--- src/rtl/regfile_arbiter.sv ---
// Two-requester round-robin arbiter in front of an 8x8 register file with a
// registered read port; one access in flight at a time.
module regfile_arbiter (
    input  logic       clock,
    input  logic       reset_n,
    input  logic       a_req,
    input  logic       a_we,
    input  logic [2:0] a_addr,
    input  logic [7:0] a_wdata,
    output logic       a_ack,
    output logic       a_rvalid,
    output logic [7:0] a_rdata,
    input  logic       b_req,
    input  logic       b_we,
    input  logic [2:0] b_addr,
    input  logic [7:0] b_wdata,
    output logic       b_ack,
    output logic       b_rvalid,
    output logic [7:0] b_rdata,
    output logic [2:0] rf_address,
    output logic       rf_write,
    output logic [7:0] rf_in,
    input  logic [7:0] rf_out,
    output logic       busy
);

    typedef enum logic [1:0] {IDLE, GRANT, RESP} state_t;

    state_t state;
    logic   last_b;
    logic   win_b;
    logic   cmd_we;
    logic   pick_b;

    // On a tie the requester that lost last time wins.
    function automatic logic rr_pick(input logic ra, input logic rb, input logic lb);
        if (ra && rb) return !lb;
        return rb;
    endfunction

    assign pick_b = rr_pick(a_req, b_req, last_b);

    always_ff @(posedge clock or negedge reset_n) begin
        if (!reset_n) begin
            state      <= IDLE;
            last_b     <= 1'b1;
            win_b      <= 1'b0;
            cmd_we     <= 1'b0;
            a_ack      <= 1'b0;
            b_ack      <= 1'b0;
            a_rvalid   <= 1'b0;
            b_rvalid   <= 1'b0;
            a_rdata    <= 8'h00;
            b_rdata    <= 8'h00;
            rf_address <= 3'd0;
            rf_write   <= 1'b0;
            rf_in      <= 8'h00;
            busy       <= 1'b0;
        end else begin
            a_ack    <= 1'b0;
            b_ack    <= 1'b0;
            a_rvalid <= 1'b0;
            b_rvalid <= 1'b0;
            case (state)
                IDLE: begin
                    if (a_req || b_req) begin
                        state  <= GRANT;
                        busy   <= 1'b1;
                        win_b  <= pick_b;
                        last_b <= pick_b;
                        if (pick_b) begin
                            b_ack      <= 1'b1;
                            cmd_we     <= b_we;
                            rf_write   <= b_we;
                            rf_address <= b_addr;
                            rf_in      <= b_wdata;
                        end else begin
                            a_ack      <= 1'b1;
                            cmd_we     <= a_we;
                            rf_write   <= a_we;
                            rf_address <= a_addr;
                            rf_in      <= a_wdata;
                        end
                    end
                end
                GRANT: begin
                    rf_write <= 1'b0;
                    if (cmd_we) begin
                        state <= IDLE;
                        busy  <= 1'b0;
                    end else begin
                        state <= RESP;
                    end
                end
                RESP: begin
                    // rf_out now holds the word addressed during GRANT.
                    state <= IDLE;
                    busy  <= 1'b0;
                    if (win_b) begin
                        b_rvalid <= 1'b1;
                        b_rdata  <= rf_out;
                    end else begin
                        a_rvalid <= 1'b1;
                        a_rdata  <= rf_out;
                    end
                end
                default: begin
                    state    <= IDLE;
                    busy     <= 1'b0;
                    rf_write <= 1'b0;
                end
            endcase
        end
    end

endmodule

--- config.mk ---
export PLATFORM = ihp-sg13g2
export DESIGN_NAME = regfile_arbiter
export DESIGN_NICKNAME = d
export VERILOG_FILES = /design/src/rtl/regfile_arbiter.sv
export SDC_FILE = /design/constraint.sdc
export NUM_CORES = 1
export LEC_CHECK = 0
export BUFFER_PORTS_ARGS = -buffer_cell sg13g2_buf_4
export CORE_ASPECT_RATIO = 0.9
export CORE_MARGIN = 20
export CORE_UTILIZATION = 35
export DETAILED_ROUTE_END_ITERATION = 6
export GPL_TIMING_DRIVEN = 0
export PLACE_DENSITY = 0.68
export SETUP_SLACK_MARGIN = 0.02
export SLEW_MARGIN = 0
export SYNTH_ARGS = -nofsm -noshare
export SYNTH_HDL_FRONTEND = slang
export SYNTH_SLANG_ARGS = --single-unit
export TNS_END_PERCENT = 100
--- constraint.sdc ---
create_clock -name clock -period 1.6 [get_ports clock]
set_input_delay 0.08 -clock clock [delete_from_list [all_inputs] [get_ports clock]]
set_output_delay 0.08 -clock clock [all_outputs]
set_load 0.01 [all_outputs]
* Yosys cells after proc, flatten, opt, wreduce, memory -nomap -nowiden
Index checks and enable logic that the tools add are counted.
** Cells by class
- Equality and inequality tests :: 4
- Mux-type cells :: 24
- Bitwise logic cells :: 2
- Reduce and logical (&&, ||, !) cells :: 9
** Operator list (number)
- 2-to-1 mux 1 bit :: 17
- AND reduction 2 bit :: 5
- 2-to-1 mux 8 bit :: 1
- 2-to-1 mux 2 bit :: 2
- != test 2 bit (second input constant) :: 2
- case mux 1 bit (2 select lines) :: 2
- case mux 2 bit (2 select lines) :: 1
- 2-to-1 mux 3 bit :: 1
- equality test 2 x 1 -> 1 bit (second input constant) :: 1
- equality test 2 bit (second input constant) :: 1
- zero test 2 bit :: 1
- NOT 1 bit :: 2
- logical AND 1 bit :: 1
- zero test 1 bit :: 1
- logical OR 1 bit :: 1
** Word-level totals
- Bits in registers :: 38
- Bits of input ports :: 36
- Word-level logic and storage cells :: 53

* Logic depth before layout (Yosys ltp)
Gate-level depths: netlist of the first run.
- Word-level depth :: 6
- Depth in mapped cells :: 5

* Worst setup path before layout of the first run
No wires, ideal clock.
- Path type :: flip-flop to flip-flop
- Start :: reg state[1]
- End :: reg a_rdata[0]
- Setup time :: 0.122 ns
- Arrival :: 0.697 ns
- Required time :: 1.478 ns
- Setup slack :: 0.782 ns
- Cell stages (with the launch flop) :: 5
- Period minus slack after synthesis :: 0.818 ns
- Path through :: dfrbpq_1 nor2b_2 nor2b_2 buf_8 mux2_1
** Between the ends
- Word-level cells in the longest chain between the ends :: 2
** RTL lines
- from (decl) :: line 29 : state_t state;
- from (signal assigned) :: line 45 : state <= IDLE;
- from (signal assigned) :: line 67 : state <= GRANT;
- from (signal assigned) :: line 89 : state <= IDLE;
- equality test 2 bit :: line 64 : case (state)
- AND reduction 2 bit (no source line)
- to (signal assigned) :: line 104 : a_rdata <= rf_out;
- to (decl) :: line 12 : output logic [7:0] a_rdata,
Every way passes these cells.
A chain may end at the register's enable or synchronous reset.

* Worst setup path in the final report of the first run
- Start :: reg state[1]
- End :: reg a_rdata[7]
Same word-level chain as after synthesis.

==> impl_metrics.toml, run 1 <==
[status]
status = "complete, no violations"

[timing]
clock_skew_ns = 0.00332
rsz0062_at_grt = "false"
whs_ns = 0.0412
worst_pin_slew_ns = 0.251
setup_violations = 0
maxSlewViolCount = 0
max_freq_mhz = 859
drv_fanout = 0
period_needed_ns = 1.16
timing.final.crit_share = 0.727
slew_headroom = 0.900
finalHoldViolations = 0
setup_tns_ns = 0

[floorplanning]
start_util = 0.376
design.core.area_um2 = 8180
die_h_um = 129
num_rows = 22
ios = 69
die_x_um = 139
die_area_um2 = 17900
tapCellCount = 0

[synth]
syn_nets = 177
ys_types = 26
ys_ff_latch = 38
synth_area_um2 = 3080
yosysWarnings = 1
ys_seq_area_frac = 0.605
avgSynthCellArea_um2 = 21.8
synth_cells = 141

[run]
maxCapViolations = 0

[detailed_routing]
metal4_wirelength_um = 126
metal2Wirelength_mm = 4.17
drc_errors = 0
routed_via_density = 5.78
wl_metal3_mm = 2.89
drt-wirelength-per-cell_um = 30.5
drt-initial-drc-count = 67
drt_first_pass_iters = 4
vias = 1365
ant_nets = 0
totalWireLength_mm = 7.19

[cts]
cts_tree = "built"
insertion_delay_ns = 0.23
h-tree-depth = 3
cts_setup_buffers = 0
hold_buffers = 0
numCtsBuffers = 9
clkTransAtPathRegs_ns = 0.04
cts_buffer_depth = 2
cts_resized = 0
root_buffer = "buf_4"
cts.sinks = 38

[place]
gp_congestion = 0.485
place_inst = 225
io_buffers = 68
place_area_um2 = 4180
dpl.hpwl_mm = 5.87

[global_routing]
grt_max_degree = 9
grt_pass1_wl_mm = 11.2
grt_util_all_layers = 0.0595
antenna_found_initial = 0
grt_pass1_vias = 1591
overflow = 0

[finish]
final_cells = 236
stdcell_area_um2 = 4320
post_route_cells_drive_above_1_share = 0.381
seqCellArea_um2 = 1860
areaGrowthSynthToFinish_pct = 40.5
diodes = 0
fill_cells = 451
nets = 272
multiInputGateArea_um2 = 998

[worst_setup_path]
path_class = "register to register"
critPathArrivalTime_ns = 1.27
startpoint_type = "register"
crit_fanout = 8
slowest_delay_ns = 0.26
path_cells = "nor2b_2 -> nor2b_2 -> buf_8 -> buf_1 -> mux2_1"
end_kind = "register"
r2r_slack_ns = 0.44
cpMostUsedCell = "nor2b_2"
critPathSlowestCell = "dfrbpq_1"
required_ns = 1.71

[power]
leakagePower_nw = 276
powerDensity_nw_per_um2 = 889
irDropWorstVdd_uv = 7880
p_total_w = 0.00384

[hold_path]
hp-class = "primary input to register"
worst max-delay path: cells and delay by family (launching register included):
family / cells / cell delay, ns
buffers and inverters: 2 / 0.30
multiplexers: 1 / 0.22
flip-flops: 1 / 0.26
AND/OR/NAND/NOR: 2 / 0.28
cell families after synthesis:
group | after synthesis | synth area share
AND/OR/NAND/NOR | 49 | 0.163
flip-flops | 38 | 0.605
AO/OA/AOI/OAI | 20 | 0.0672
multiplexers | 16 | 0.0944
buffers and inverters | 18 | 0.0702
layout make-up:
type                            count  share of cell area
Sequential cell                    38               0.431
Timing Repair Buffer               84               0.255
Multi-Input combinational cell     85               0.231
Buffer                             11              0.0412
Clock buffer                        9              0.0302
Inverter                            7             0.00882
Clock inverter                      2             0.00252
through the flow:
stage | setup slack [ns] | util
6_report | 0.436 | 0.528
3_3_place_gp | 0.719 | 0.496
5_1_grt | 0.371 | 0.528
4_1_cts | 0.406 | 0.528
2_1_floorplan | 0.782 | -
3_5_place_dp | 0.424 | 0.511
Yosys cell counts:
cell type	instances	area, µm²
and2_1	1	9.07
nand2b_1	2	18.1
nor2b_1	1	9.07
nor3_1	1	9.07
nand4_1	22	240
nor2_1	1	7.26
nand3_1	11	99.8
nand2_1	2	14.5
a22oi_1	1	10.8
a21o_1	2	25.4
dfrbpq_1	38	1860
inv_1	7	38.1
a221oi_1	3	43.5
or2_1	2	18.1
nor3_2	1	16.3
nor2b_2	2	25.4
buf_4	2	29.0
and3_1	1	12.7
o21ai_1	13	118
or2_2	1	10.9
buf_2	1	9.07
buf_1	3	21.8
mux2_1	16	290
buf_8	5	118
nor2_2	1	10.9
a21oi_1	1	9.07
state kept, by name, summed over array words and instances (netlist names):
name and cells:
busy 1, win_b 1, a_ack 1, b_rvalid 1
rf_address 3, cmd_we 1, rf_in 8, state 2
a_rdata 8, a_rvalid 1, b_ack 1, rf_write 1
last_b 1, b_rdata 8
final timing paths:
check | startpoint | end | cells past startpoint
setup / recovery | state[1] | a_rdata[7] | 5
hold / removal | a_addr[1] | rf_address[1] | 3
setup reg to reg | state[1] | a_rdata[7] | 5
hold reg to reg | cmd_we | state[1] | 1
max in group asynchronous | reset_n | b_rdata[0] | 3
min in group asynchronous | reset_n | b_rdata[4] | 2
power breakdown:
group | switching [W] | total [W] | internal [W]
registers | 0.000167 | 0.00206 | 0.00190
clock network | 0.000213 | 0.000422 | 0.000210
logic | 0.000551 | 0.00135 | 0.000803
total | 0.000930 | 0.00384 | 0.00291
layout by cell type, fill, tap and decap left out:
cell / instances
or2_1: 2
nand3_1: 11
a21oi_1: 1
o21ai_1: 13
buf_2: 1
nor2_2: 1
nor2b_1: 1
nand2_1: 2
buf_1: 19
or2_2: 1
mux2_1: 16
nor2_1: 1
nor3_2: 1
a22oi_1: 1
nor3_1: 1
a221oi_1: 3
nor2b_2: 2
nand2b_1: 2
buf_8: 5
nand4_1: 22
and2_1: 1
a21o_1: 2
inv_1: 9
and3_1: 1
dfrbpq_1: 38
buf_4: 79
routing by layer:
layer   track usage  vias up  part of all wire
Metal1            -      736                 -
Metal3       0.0894       21              0.40
Metal4            0        0             0.018
Metal5            0        -                 0
Metal2        0.159      608              0.58
Power figures use the tool's default switching activity.
==> run 2, diff against run 1 <==
Settings changed: PLACE_DENSITY 0.68 to 0.7.
Clock period 1.6 ns to 0.98 ns, I/O delays scaled along.
==> run 2 against run 1 <==
Clock skew up 0.0053 ns. Die area stayed put. Core utilization is 2.8 points higher. Register-to-register slack worse by 0.36 ns. Setup slack worse by 0.36 ns. Via count up 9.0%. Hold slack worse by 0.027 ns. Clock-buffer cell count unchanged. Critical path depth up 1. Non-clock buffer count rose by 13. Final cell count grew 5.5%. Critical path type unchanged. Critical endpoint is now rf_address[2]. Global-route usage up 0.27 points.
==> impl_metrics.toml, run 2 (synthesis gave the netlist of run 1 again) <==
[status]
status = "complete, no violations"

[detailed_routing]
drc_errors = 0
routed_via_density = 5.98
drt_first_pass_iters = 4
drt-initial-drc-count = 36
drt-wirelength-per-cell_um = 31.0
vias = 1488
totalWireLength_mm = 7.73
ant_nets = 0

[finish]
final_common_cell = "buf_4"
seqCellArea_um2 = 1870
multiInputGateArea_um2 = 998
areaGrowthSynthToFinish_pct = 48.0
post_route_cells_drive_above_1_share = 0.398
nets = 285
fin_util = 0.556
diodes = 0
mostFrequentLayoutCells = "buf_4 (80), dfrbpq_1 (36), nand4_1 (22)"
stdcell_area_um2 = 4550
largestRegisters = "a_rdata: 8 flops, b_rdata: 8 flops, rf_in: 8 flops"
fill_cells = 449

[worst_setup_path]
rr_startpoint = "state[0]"
crit_fanout = 8
r2r_slack_ns = 0.07
required_ns = 1.07
critPathArrivalTime_ns = 1.00
end_kind = "register"
path_class = "register to register"
crit_start = "state[0]"
startpoint_type = "register"

[floorplanning]
num_rows = 22
die_area_um2 = 17900
die_x_um = 139
die_h_um = 129
ios = 69
design.core.area_um2 = 8180
start_util = 0.376
tapCellCount = 0

[place]
place_area_um2 = 4180
gp_congestion = 0.517
io_buffers = 68
dpl.hpwl_mm = 5.93
dp_slack_ns = -0.166

[global_routing]
grt_max_degree = 9
grt_util_all_layers = 0.0622
grt_pass1_wl_mm = 11.6
antenna_found_initial = 0
grt_pass1_vias = 1626
overflow = 0

[power]
leakagePower_nw = 265
p_int_w = 0.00492
netSwitchingPower_w = 0.00160
seqPwrFrac = 0.519
powerDensity_nw_per_um2 = 1430
swShare = 0.246
combPwrFrac = 0.374
irDropWorstVdd_uv = 10700
clkPwrFrac = 0.107

[cts]
h-tree-depth = 3
root_buffer = "buf_4"
insertion_delay_ns = 0.23
numCtsBuffers = 9
cts.sinks = 38
cts_buffer_depth = 2
cts_tree = "built"
clkTransAtPathRegs_ns = 0.05

[timing]
drv_fanout = 0
layout_setup_ws_ns = 0.0732
period_needed_ns = 0.907
max_freq_mhz = 1100
finalHoldViolations = 0
timing.final.crit_share = 0.925
worst_pin_slew_ns = 0.249
clock_skew_ns = 0.00857
maxSlewViolCount = 0
rsz0062_at_grt = "false"
setup_violations = 0
slew_headroom = 0.901

[hold_path]
hp-class = "primary input to register"
min-delay-start = "a_wdata[5]"

[run]
maxCapViolations = 0
-- run 2: changes by cell type in the layout (fill, tap and decap cells not counted), sizes merged --
cell,previous run,this run
buf,104,109
dlygate4sd3,0,8
-- run 2: timing repair --
item | CTS | global route
setup endpoints to repair | 26 | 19
pin swaps | 1 | 10
resized for setup | 8 | 8
setup buffers | 2 | 3
endpoints found under the hold margin | 1 | 11
hold buffers | 1 | 7
-- run 2: final timing paths --
check | depth (start not counted) | end
hold / removal | 3 | rf_in[5]
setup reg to reg | 6 | rf_address[2]
max in group asynchronous | 4 | rf_address[2]
hold reg to reg | 1 | state[1]
setup / recovery | 6 | rf_address[2]
min in group asynchronous | 2 | state[1]
-- run 2: cell type report --
type                    count  area share
plain buffers              11      0.0411
clock buffers               9      0.0287
clock inverters             2     0.00239
inverters                   7     0.00837
multi-input cells          85       0.219
flip-flops and latches     38       0.410
repair buffers             97       0.291
-- run 2: through the flow --
step | instances | setup TNS (ns) | hold WS (ns) | power [W]
6_report | 249 | 0 | 0.0147 | 0.00652
5_1_grt | 249 | 0 | -0.00112 | 0.00687
4_1_cts | 239 | 0 | 0.00438 | 0.00641
3_5_place_dp | 225 | -2.18 | 0.237 | 0.00565
3_3_place_gp | 209 | 0 | 0.237 | 0.00555
2_1_floorplan | 141 | 0 | 0.146 | 0.00445
-- run 2: power groups by stage --
stage | logic [W] | clock network, W | registers, W
floorplan | 0.000997 | 0 | 0.00346
global placement | 0.00215 | 0 | 0.00340
detailed placement | 0.00224 | 0 | 0.00341
CTS | 0.00230 | 0.000717 | 0.00339
global route | 0.00264 | 0.000793 | 0.00344
finish | 0.00244 | 0.000700 | 0.00338
-- run 2: worst max-delay path: stages (launching register included) --
cell and delay [ns]:
dfrbpq_2 0.22, or2_1 0.13, buf_8 0.08, buf_8 0.07
buf_8 0.08, o21ai_1 0.08, nand3_1 0.10
-- run 2: routing by layer --
layer	wire (µm)	share of wire	GRT usage
Metal2	4210	0.54	0.158
Metal3	3370	0.44	0.0986
Metal4	128	0.017	0.00163
Metal5	25	0.0032	0
==> run 3, diff against run 2 <==
Settings changed: CELL_PAD_IN_SITES_DETAIL_PLACEMENT from default to 2, CELL_PAD_IN_SITES_GLOBAL_PLACEMENT from default to 2, CORE_UTILIZATION 35 to 30, PLACE_DENSITY 0.7 to 0.85.
==> run 3 against run 2 <==
Sequential power barely moved. Power rose by 1.0%. Design area rose by 2.5%. Clock power barely moved. Core utilization fell by 7.4 points. Sequential share of layout area fell by 1.0 points. Largest power group unchanged.
==> impl_metrics.toml, run 3 (synthesis gave the netlist of run 1 again) <==
[worst_setup_path]
required_ns = 1.09
startpoint_type = "register"
rr_startpoint = "state[0]"
critPathArrivalTime_ns = 1.05
path_class = "register to register"
crit_fanout = 8
end_kind = "register"
crit_start = "state[0]"
reg2regPathDepth = 6

[timing]
slew_headroom = 0.893
period_needed_ns = 0.936
timing.final.crit_share = 0.955
drv_fanout = 0
max_freq_mhz = 1070
whs_ns = 0.0173
rsz0062_at_grt = "true"
setup_violations = 0
finalHoldViolations = 0
worst_pin_slew_ns = 0.268
clock_skew_ns = 0.00378
maxSlewViolCount = 0

[floorplanning]
die_x_um = 147
num_rows = 24
tapCellCount = 0
die_h_um = 136
die_area_um2 = 20000
ios = 69
start_util = 0.318
design.core.area_um2 = 9670

[cts]
insertion_delay_ns = 0.23
cts_tree = "built"
cts_buffer_depth = 2
h-tree-depth = 3
cts.sinks = 38
numCtsBuffers = 9
clkTransAtPathRegs_ns = 0.04
root_buffer = "buf_4"

[detailed_routing]
wl_metal3_mm = 4.34
routed.top_layer = "Metal4"
drt-initial-drc-count = 74
routed_via_density = 5.90
vias = 1529
metal2Wirelength_mm = 4.32
drt-wirelength-per-cell_um = 33.6
metal4_wirelength_um = 54
totalWireLength_mm = 8.71
ant_nets = 0
drc_errors = 0
drt_first_pass_iters = 4

[finish]
post_route_cells_drive_above_1_share = 0.386
mostFrequentLayoutCells = "buf_4 (82), dfrbpq_1 (36), nand4_1 (22)"
nets = 295
diodes = 0
multiInputGateArea_um2 = 1000
largestRegisters = "a_rdata: 8 flops, b_rdata: 8 flops, rf_in: 8 flops"
final_common_cell = "buf_4"
fill_cells = 600
areaGrowthSynthToFinish_pct = 51.7
seqCellArea_um2 = 1870
stdcell_area_um2 = 4670
final_cells = 259

[hold_path]
hp-class = "primary input to register"
min-delay-start = "b_addr[1]"
holdPathStages = 3

[global_routing]
grt_max_degree = 9
grt_util_all_layers = 0.0609
grt_pass1_wl_mm = 12.7
antenna_found_initial = 0
overflow = 0
grt_pass1_vias = 1670

[place]
io_buffers = 68
place_area_um2 = 4180
dpl.hpwl_mm = 6.58
gp_congestion = 0.539
place_inst = 225

[run]
maxCapViolations = 0

[power]
powerDensity_nw_per_um2 = 1410
leakagePower_nw = 348
irDropWorstVdd_uv = 15400

[status]
status = "complete, no violations"
## run 3: cell types whose count changed in the layout (fill, tap and decap cells not counted), sizes merged
cell | before | now
dlygate4sd3 | 8 | 14
buf | 109 | 113
## run 3: per-layer routing
layer | GRT usage | vias up
Metal1 | - | 784
Metal2 | 0.143 | 727
Metal3 | 0.105 | 18
Metal4 | 0 | 0
Metal5 | 0 | -
## run 3: cell type report
class / instances / share of cell area
Timing Repair Buffer: 107 / 0.309
Multi-Input combinational cell: 85 / 0.215
Clock inverter: 2 / 0.00233
Buffer: 11 / 0.0381
Inverter: 7 / 0.00816
Clock buffer: 9 / 0.0280
Sequential cell: 38 / 0.400
## run 3: worst max-delay path, stage by stage (launching register included)
cell and delay, ns:
dfrbpq_2 0.21, buf_1 0.08, nor2b_2 0.06, nor2b_2 0.13
buf_8 0.09, buf_8 0.08, mux2_1 0.16
## run 3: per-stage QoR
stage               setup WS (ns)   util  setup TNS [ns]  power (W)
floorplan                   0.162      -               0    0.00445
global placement           0.0844  0.420               0    0.00557
detailed placement         -0.221  0.432           -2.71    0.00571
CTS                        0.0162  0.462               0    0.00653
global route              0.00833  0.483               0    0.00695
finish                     0.0442  0.483               0    0.00659
## run 3: path summary, 6_finish.rpt
check / end / slack [ns]
setup / recovery: a_rdata[7] / 0.04
hold / removal: rf_address[1] / 0.02
setup reg to reg: a_rdata[7] / 0.04
hold reg to reg: state[1] / 0.25
max in group asynchronous: rf_in[6] / 0.37
min in group asynchronous: b_rdata[7] / 0.13
## run 3: where the power goes
part | internal [W] | switching (W)
sequential | 0.00310 | 0.000280
combinational | 0.00147 | 0.00103
clock | 0.000343 | 0.000360
## run 3: repair_timing
item,in CTS,in global routing
hold buffers,5,9
gates resized for setup,9,6
setup endpoints to repair,24,19
setup buffers,5,4
pin swaps,2,9
endpoints found under the hold margin,5,14
